### config.mk
export PLATFORM = asap7
export DESIGN_NAME = pwm_count_compare
export DESIGN_NICKNAME = d
export VERILOG_FILES = /design/src/rtl/pwm_count_compare.sv
export SDC_FILE = /design/constraint.sdc
export NUM_CORES = 1
export LEC_CHECK = 0
export ABC_AREA = 1
export BUFFER_PORTS_ARGS = -buffer_cell BUFx2_ASAP7_75t_R
export CORE_MARGIN = 1
export CORE_UTILIZATION = 40
export CORNER = TC
export DETAILED_ROUTE_END_ITERATION = 6
export PLACE_DENSITY_LB_ADDON = 0.1
export SLEW_MARGIN = 15
export SYNTH_ARGS = -nofsm -noshare
export SYNTH_HDL_FRONTEND = slang
export SYNTH_SLANG_ARGS = --single-unit
### constraint.sdc
# times in ps, capacitances in fF
create_clock -name clk -period 220 [get_ports clk]
set_input_delay 11 -clock clk [delete_from_list [all_inputs] [get_ports clk]]
set_output_delay 11 -clock clk [all_outputs]
set_load 3 [all_outputs]
### src/rtl/pwm_count_compare.sv
// pwm_count_compare: compares an upstream wrap counter against a duty threshold applied only at wrap, with period-aligned start/stop.
// Optional count-continuity checker enabled by defining PWM_COUNT_CHECK_EN.
module pwm_count_compare #(
  parameter int WIDTH  = 4,
  parameter int PCNT_W = 8
) (
  input  logic              clk,
  input  logic              rst,
  input  logic [WIDTH-1:0]  count,
  input  logic              enable,
  input  logic [WIDTH:0]    duty_in,
  input  logic              duty_valid,
  output logic              duty_ready,
  output logic              pwm_out,
  output logic              period_done,
  output logic [PCNT_W-1:0] period_cnt,
  output logic              busy,
  output logic              count_err
);
  typedef enum logic [1:0] {IDLE, ARMED, RUN, DRAIN} state_t;
  localparam logic [WIDTH-1:0] MAX  = '1;
  localparam logic [WIDTH:0]   FULL = {1'b1, {WIDTH{1'b0}}};
  state_t state_q, state_d;
  logic pwm_q, pwm_d, done_q, done_d, busy_q, busy_d, pend_q, pend_d;
  logic [PCNT_W-1:0] pcnt_q, pcnt_d;
  logic [WIDTH:0] act_q, act_d, pending_q, pending_d;
  logic wrap, active, arm, xfer;
  assign wrap   = count == MAX;
  assign active = state_q == RUN || state_q == DRAIN;
  assign arm    = state_q == IDLE && enable;
  assign xfer   = duty_valid && !pend_q;
  always_comb begin
    state_d = state_q;
    case (state_q)
      IDLE:    state_d = enable ? ARMED : IDLE;
      ARMED:   state_d = !enable ? IDLE : wrap ? RUN : ARMED;
      RUN:     state_d = enable ? RUN : DRAIN;
      DRAIN:   state_d = enable ? RUN : wrap ? IDLE : DRAIN;
      default: state_d = IDLE;
    endcase
  end
  // a transfer in a wrap cycle only fills the pending slot; it applies at the next wrap
  always_comb begin
    pwm_d     = active && ({1'b0, count} < act_q);
    done_d    = active && wrap;
    pcnt_d    = arm ? '0 : done_d ? pcnt_q + PCNT_W'(1) : pcnt_q;
    busy_d    = state_d != IDLE;
    act_d     = (wrap && pend_q) ? pending_q : act_q;
    pend_d    = xfer ? 1'b1 : wrap ? 1'b0 : pend_q;
    pending_d = xfer ? ((duty_in > FULL) ? FULL : duty_in) : pending_q;
  end
  always_ff @(posedge clk or posedge rst) begin
    if (rst) begin
      state_q   <= IDLE;
      pwm_q     <= 1'b0;
      done_q    <= 1'b0;
      busy_q    <= 1'b0;
      pend_q    <= 1'b0;
      pcnt_q    <= '0;
      act_q     <= '0;
      pending_q <= '0;
    end else begin
      state_q   <= state_d;
      pwm_q     <= pwm_d;
      done_q    <= done_d;
      busy_q    <= busy_d;
      pend_q    <= pend_d;
      pcnt_q    <= pcnt_d;
      act_q     <= act_d;
      pending_q <= pending_d;
    end
  end
  assign duty_ready  = !pend_q;
  assign pwm_out     = pwm_q;
  assign period_done = done_q;
  assign period_cnt  = pcnt_q;
  assign busy        = busy_q;
`ifdef PWM_COUNT_CHECK_EN
  logic [WIDTH-1:0] prev_count_q, prev_count_d;
  logic err_q, err_d, first_q, first_d;
  // first ARMED cycle is skipped because count was unconstrained while idle
  always_comb begin
    prev_count_d = count;
    first_d      = arm;
    err_d        = arm ? 1'b0 :
                   (state_q != IDLE && !first_q && count != prev_count_q + WIDTH'(1)) ? 1'b1 : err_q;
  end
  always_ff @(posedge clk or posedge rst) begin
    if (rst) begin
      prev_count_q <= '0;
      first_q      <= 1'b0;
      err_q        <= 1'b0;
    end else begin
      prev_count_q <= prev_count_d;
      first_q      <= first_d;
      err_q        <= err_d;
    end
  end
  assign count_err = err_q;
`else
  assign count_err = 1'b0;
`endif
endmodule

==> results.toml, run 1 <==
[status]
outcome = "finished clean"

[critical_path]
start_kind = "register"
critPathMaxFanout = 8
cp-end-kind = "register"
critPathTopFamily = "simple AND/OR/NAND/NOR gates"
cp_data_required_time_ps = 250
critPathSlowestCell = "DFFASRHQNx1"
path_cells = "NOR3x2 -> NOR2x1 -> NAND2x1 -> OAI21x1"
crit_arrival_ps = 241
cpPeakStageDelay_ps = 87
crit_type = "reg -> reg"
cp_num_buf_inv = 0

[synthesis]
yosysWarnings = 1
yosys.area.top_type = "DFFASRHQNx1"
ys_ff_latch = 24
yosys-top-cells-area = "DFFASRHQNx1 (51%), NOR2x1 (5.8%), OAI21x1 (5.8%), INVx1 (4.9%), AO21x1 (3.9%)"
syn_area_sq_um = 18.0
syn_avg_cell_area_sq_um = 0.150
synth_top_area_share_pct = 50.6
syn_inst = 120
yosys.cell_types.count = 24
yosysSeqAreaShare_pct = 50.6

[routing]
via_per_inst = 5.13
dr_total_vias = 1241
drt_iter0_markers = 2
wl_per_cell_um = 1.27
drc = 0
drtAntennaViolNets = 0
drt_wl_total_um = 308
first_pass_iters = 2

[clocking]
clkSinkCount = 24
cts_tree = "built"
clock_latency_ps = 50
cts.reportedPaths.clkPinSlew_ps = 44
tritoncts.num_buffers = 3
cts_buffer_depth = 2
cts_htree_levels = 1
clockRootBuffer = "BUFx2"

[timing]
fin_crit_sh_pct = 95.8
worst_pin_slew_ps = 71.3
fmax_mhz = 4740
slew_viol_final = 0
rsz0062_at_grt = "false"
setup_violations = 0
min_period_ps = 211
skew_ps = 5.96
max_slew_margin_pct = 77.7
holdWs_ps = 4.31
setup_tns_ps = 0
hold_viol = 0

[cells_and_area]
fin_nets = 208
area_delta_synth_final_pct = 34.4
layout-drive-gt1-share_pct = 37.1
antenna_cells = 0
layout_common_cells = "BUFx2 (47), DFFASRHQNx1 (24), TIEHIx1 (24)"
mostFrequentLayoutCell = "BUFx2"
finalInstanceArea_sq_um = 24.1

[die]
dieHeight_um = 8.70
fp.dieW_um = 8.70
dieArea_sq_um = 75.7
initial_core_util_pct = 41.7
rows = 24
core-area_sq_um = 43.0
ioPinCount = 26

[grt]
grt_max_degree = 25
overflow = 0
grt_pass1_wl_um = 535
grt_pass1_vias = 1238
grt_usage_pct = 5.42

[placement]
numPortBuffers = 24
post_dp_cell_area_sq_um = 22.4
routabilityCongestion = 0.481
dp_hpwl_um = 242

[power]
p_leak_nw = 16.0
ir_worst_vdd_uv = 3120
power.density_nw_per_um2 = 17900

[run]
maxCapViolCount = 0

[hold_path]
hp-class = "in -> reg"
[logic make-up after synthesis]
group	share of synthesized area [%]
other	0.487
buffers and inverters	6.57
xor gates and xnor gates	0.893
DFF	50.6
AOI/OAI and AO/OA	18.6
and+or+nand+nor	22.8
[cells in the mapped netlist]
library cell and n:
AND2x2 4, AND2x4 1, AND3x1 5, AND4x1 1, AO21x1 8, AO22x1 5, AOI21x1 5, BUFx2 1
DFFASRHQNx1 24, INVx1 20, INVx2 4, NAND2x1 7, NAND2x2 3, NAND3x2 1, NOR2x1 12, NOR2x2 2
NOR3x2 1, OA21x2 2, OA22x2 1, OAI21x1 9, OR3x1 1, TIEHIx1 1, TIELOx1 1, XNOR2x2 1
[worst paths after layout]
kind	from	end	slack [ps]	cells past startpoint
setup / recovery	state_q[1]	period_cnt[5]	9	4
hold / removal	count[3]	pwm_out	4	4
setup reg to reg	state_q[1]	period_cnt[5]	9	4
hold reg to reg	pending_q[4]	pending_q[4]	57	1
max in group asynchronous	rst	period_cnt[1]	177	5
min in group asynchronous	rst	act_q[3]	15	5
[repair_timing]
action | in CTS | in global routing
hold endpoints to repair | 34 | 0
hold buffers | 20 | 0
resized for setup | 0 | 0
endpoints found under the setup margin | 0 | 0
setup buffers | 0 | 0
[worst min-delay path, cell delays in order]
cell and delay, ps:
BUFx2 13, BUFx2 20, OA21x2 22, AOI21x1 9
[registers in the layout, summed over array words and instances, names as in the netlist]
signal / cells
act_q: 5
period_done: 1
busy: 1
pending_q: 5
pend_q: 1
state_q: 2
period_cnt: 8
pwm_out: 1
[final cells by class]
type,instances,area (sq um)
clock buffers,3,0.219
clock inverters,1,0.0729
fillers,251,18.9
inverters,24,1.11
multi-input cells,69,7.60
flip-flops and latches,24,9.10
well taps,48,1.40
tie cells,25,1.09
repair buffers,48,3.56
[power breakdown]
part	total (mW)	leakage, nW	switching [mW]	internal, mW
Sequential	0.204	3.83	0.0362	0.168
Clock	0.0562	0.281	0.0401	0.0161
Combinational	0.173	11.8	0.0897	0.0830
[metrics by stage]
stage,cells,total power [mW],utilization (%),setup WS [ps]
2_1_floorplan,143,0.335,-,16.1
3_5_place_dp,218,0.374,52.0,14.1
4_1_cts,242,0.436,56.1,8.00
3_3_place_gp,218,0.372,52.0,18.7
5_1_grt,242,0.449,56.1,0.720
6_report,242,0.433,56.1,9.18
[metal layers]
metal | track usage, % | routed length (um)
M7 | 0 | 0
M4 | 1.51 | 14
M3 | 10.4 | 151
M2 | 12.2 | 127
M5 | 2.32 | 14
M6 | 0 | 0
No activity file was read; power rests on OpenSTA's default activity.
==> inputs of run 2 (changes only) <==
- BUFFER_PORTS_ARGS: -buffer_cell BUFx2_ASAP7_75t_R -> unset
- CORE_ASPECT_RATIO: unset -> 0.6
- DONT_BUFFER_PORTS: unset -> 1
==> run 2 against run 1 <==
Power is 6.0% higher. Non-clock buffer count is 7 lower. Design area is 2.9% lower. Final cell count is 7.9% lower. Combinational power is 9% higher. Die area is 1.2% higher. Largest power group unchanged.
==> results.toml, run 2 (same netlist as run 1, synthesis figures left out) <==
[status]
outcome = "finished clean"

[clocking]
cts_tree = "built"
clkSinkCount = 24
cts_buffer_depth = 2
cts_htree_levels = 1
clockRootBuffer = "BUFx2"
cts.reportedPaths.clkPinSlew_ps = 39
cts_setup_buffers = 0
cts_resized = 0
tritoncts.num_buffers = 3
clock_latency_ps = 49

[placement]
numPortBuffers = 0
dp_hpwl_um = 226
routabilityCongestion = 0.506

[critical_path]
critPathSlowestCell = "DFFASRHQNx1"
critPathMaxFanout = 4
cpPeakStageDelay_ps = 79
crit_arrival_ps = 238
cp_data_required_time_ps = 253
cp-end-kind = "register"
crit_type = "reg -> reg"
path_cells = "NOR2x1 -> AND2x2 -> NAND2x2 -> OA21x2 -> NOR2x2"
start_kind = "register"

[cells_and_area]
largest_reg_flops = 8
mostFrequentLayoutCell = "BUFx2"
layout_common_cells = "BUFx2 (36), DFFASRHQNx1 (24), TIEHIx1 (24)"
layout-drive-gt1-share_pct = 34.8
fin_nets = 201
antenna_cells = 0
area_delta_synth_final_pct = 30.5

[die]
dieHeight_um = 7.19
dieArea_sq_um = 76.6
ioPinCount = 26
fp.dieW_um = 10.7
rows = 18
initial_core_util_pct = 43.0
core-area_sq_um = 41.7

[routing]
wl_per_cell_um = 1.35
drtAntennaViolNets = 0
drt_wl_total_um = 300
drc = 0
via_per_inst = 5.48
dr_total_vias = 1221
drt_iter0_markers = 35
first_pass_iters = 3

[grt]
grt_pass1_vias = 1219
overflow = 0
grt_max_degree = 25
grt_usage_pct = 5.67
grt_pass1_wl_um = 539

[timing]
setup_tns_ps = 0
max_slew_margin_pct = 38.3
fin_crit_sh_pct = 93.3
rsz0062_at_grt = "false"
worst_pin_slew_ps = 197
skew_ps = 4.87
min_period_ps = 205
hold_viol = 0
fmax_mhz = 4870
setup_violations = 0
slew_viol_final = 0

[power]
ir_worst_vdd_uv = 4500
power.density_nw_per_um2 = 19600
p_leak_nw = 15.9
power_mw = 0.458

[hold_path]
hp-class = "in -> reg"

[run]
maxCapViolCount = 0
run 2: layout make-up:
cell class / instances / area (sq um)
Multi-Input combinational cell: 69 / 7.60
Clock buffer: 4 / 0.394
Sequential cell: 24 / 9.10
Tap cell: 36 / 1.05
Timing Repair Buffer: 41 / 3.11
Fill cell: 236 / 18.3
Inverter: 24 / 1.11
Tie cell: 25 / 1.09
run 2: metal layers:
layer	up-vias	wire (um)	track usage, %
M1	486	-	-
M2	655	127	12.9
M3	66	120	9.58
M4	14	37	3.63
M5	0	14	2.02
M6	0	0	0
M7	-	0	0
run 2: stage by stage:
| step | hold slack (ps) | instances | utilization (%) | setup WS (ps) | area [sq um] |
|---|---|---|---|---|---|
| detailed placement | 18.1 | 186 | 49.5 | 20.6 | 20.6 |
| global placement | 17.9 | 186 | 49.5 | 22.5 | 20.6 |
| CTS | 1.80 | 222 | 56.0 | 13.9 | 23.4 |
| floorplan | 17.7 | 143 | - | 16.1 | 19.0 |
| global route | 2.19 | 223 | 56.2 | 7.41 | 23.4 |
| finish | 5.11 | 223 | 56.2 | 14.8 | 23.4 |
run 2: path summary, 6_finish.rpt:
check | from | end | slack [ps] | cells past startpoint
worst min-delay path | duty_valid | pending_q[4] | 5 | 4
worst min register to register | pending_q[4] | pending_q[4] | 57 | 1
max in group asynchronous | rst | pwm_out | 179 | 2
worst max-delay path | period_cnt[3] | period_cnt[6] | 15 | 5
worst max register to register | period_cnt[3] | period_cnt[6] | 15 | 5
min in group asynchronous | rst | act_q[0] | 6 | 2
run 2: critical path: cells and delay by family, from the launching register on:
kind | cells | cell delay [ps]
AO/OA/AOI/OAI | 1 | 30
flip-flops | 1 | 79
AND/OR/NAND/NOR | 4 | 79
run 2: what timing repair did:
action / CTS / global route
endpoints found under the hold margin: 36 / 1
hold buffers: 32 / 1
endpoints found under the setup margin: 0 / 0
run 2: power by group:
group,switching [mW],total [mW],internal [mW],leakage (nW)
clock,0.0369,0.0663,0.0294,0.443
sequential,0.0357,0.203,0.168,3.83
combinational,0.0934,0.189,0.0953,11.6
total,0.166,0.458,0.292,15.9
==> inputs of run 3 (changes only) <==
- CAP_MARGIN: unset -> 15
- CORE_UTILIZATION: 40 -> 55
==> run 3 against run 2 <==
Flip-flop and latch count stayed put. Non-clock buffer count is 5 lower. Power is 4.9% lower. Largest power group unchanged. Clock skew is 1.0 ps lower. Fmax is 0.51% higher. Critical endpoint is now period_cnt[7]. Via count hardly changed. Sequential power hardly changed. Critical path type unchanged.
==> results.toml, run 3 (same netlist as run 1, synthesis figures left out) <==
[timing]
skew_ps = 3.84
hold_viol = 0
setup_ws_ps = 15.8
fmax_mhz = 4900
rsz0062_at_grt = "false"
min_period_ps = 204
setup_violations = 0
worst_pin_slew_ps = 200
max_slew_margin_pct = 37.4
slew_viol_final = 0
fin_crit_sh_pct = 92.8
setup_tns_ps = 0

[placement]
numPortBuffers = 0
post_dp_cell_area_sq_um = 20.4
place_ws_ps = 21.6
routabilityCongestion = 0.526
dp_hpwl_um = 223

[die]
fp.dieW_um = 9.38
initial_core_util_pct = 56.6
dieArea_sq_um = 60.3
dieHeight_um = 6.43
core-area_sq_um = 31.7
ioPinCount = 26
rows = 16

[clocking]
cts_htree_levels = 1
clock_latency_ps = 48
cts.reportedPaths.clkPinSlew_ps = 38
clkSinkCount = 24
cts_setup_buffers = 0
cts_buffer_depth = 2
cts_tree = "built"
tritoncts.num_buffers = 3
clockRootBuffer = "BUFx2"

[routing]
wl_per_cell_um = 1.41
drt_iter0_markers = 26
wl_m2_um = 122
drt_wl_total_um = 301
drc = 0
first_pass_iters = 3
dr_total_vias = 1220
drtAntennaViolNets = 0
via_per_inst = 5.73
dr_wl_m4_um = 39
dr_wl_m3_um = 131

[grt]
grt_max_degree = 25
overflow = 0
grt_pass1_vias = 1172
grt_pass1_wl_um = 513
grt_usage_pct = 6.76

[status]
outcome = "finished clean"

[critical_path]
crit_path_start = "period_cnt[2]"
cp_data_required_time_ps = 252
worstReg2RegStart = "period_cnt[2]"
crit_type = "reg -> reg"
critPathMaxFanout = 3
crit_arrival_ps = 236
cp-end-kind = "register"
start_kind = "register"

[hold_path]
hp-class = "in -> reg"
hp-start = "count[2]"

[power]
p_leak_nw = 15.2
power.density_nw_per_um2 = 19100
ir_worst_vdd_uv = 5040
power_mw = 0.436

[cells_and_area]
layout_common_cells = "BUFx2 (32), DFFASRHQNx1 (24), TIEHIx1 (24)"
largest_reg_flops = 8
finalInstanceArea_sq_um = 22.8
fin_nets = 196
mostFrequentLayoutCell = "BUFx2"
antenna_cells = 0
area_delta_synth_final_pct = 26.8
layout-drive-gt1-share_pct = 32.6
seq_area_sq_um = 9.10
fill_cells = 171
multiInputGateArea_sq_um = 7.60

[run]
maxCapViolCount = 0
run 3: cell types whose count changed in the layout (fill, tap and decap cells not counted):
cell	delta
BUFx3	-1
BUFx8	-1
BUFx2	-4
run 3: report_power, final:
part           leakage (nW)  switching [mW]  total, mW  internal (mW)
clock network         0.205          0.0361     0.0504         0.0143
registers              3.83          0.0354      0.203          0.168
logic                  11.1          0.0930      0.182         0.0891
run 3: cell type report:
class,instances,area share (%)
multi-input cells,69,33.4
repair buffers,36,12.0
clock buffers,3,0.960
tie cells,25,4.80
inverters,24,4.87
flip-flops and latches,24,39.9
well taps,32,4.10
run 3: final timing paths:
check                                      to  slack [ps]  cells past startpoint
worst max register to register  period_cnt[7]          16                      5
worst min register to register   pending_q[4]          58                      1
min in group asynchronous       period_cnt[2]           5                      2
worst min-delay path                  pwm_out           1                      5
worst max-delay path            period_cnt[7]          16                      5
max in group asynchronous       period_cnt[6]         177                      2
run 3: per-layer routing:
metal	vias up	GRT usage, %	share of wire, %
M4	11	3.87	13
M6	0	0	0
M5	0	1.97	2.7
M3	71	11.7	44
M1	474	-	-
M7	-	0	0
M2	664	15.9	41
run 3: what timing repair did:
action,4_1_cts,5_1_grt
hold endpoints to repair,36,0
hold buffers,29,0
gates resized for setup,0,0
run 3: per-stage QoR:
stage / std cells / hold slack [ps] / utilization (%)
6_report: 213 / 1.06 / 71.8
3_3_place_gp: 181 / 17.8 / 64.4
5_1_grt: 213 / 0.428 / 71.8
4_1_cts: 213 / 0.355 / 71.8
2_1_floorplan: 143 / 17.7 / -
3_5_place_dp: 181 / 18.0 / 64.4
run 3: critical path: stages (launching register included):
cell,delay [ps]
DFFASRHQNx1,79
NOR2x1,19
AND2x2,34
NAND3x2,16
AND2x2,27
NOR2x2,11
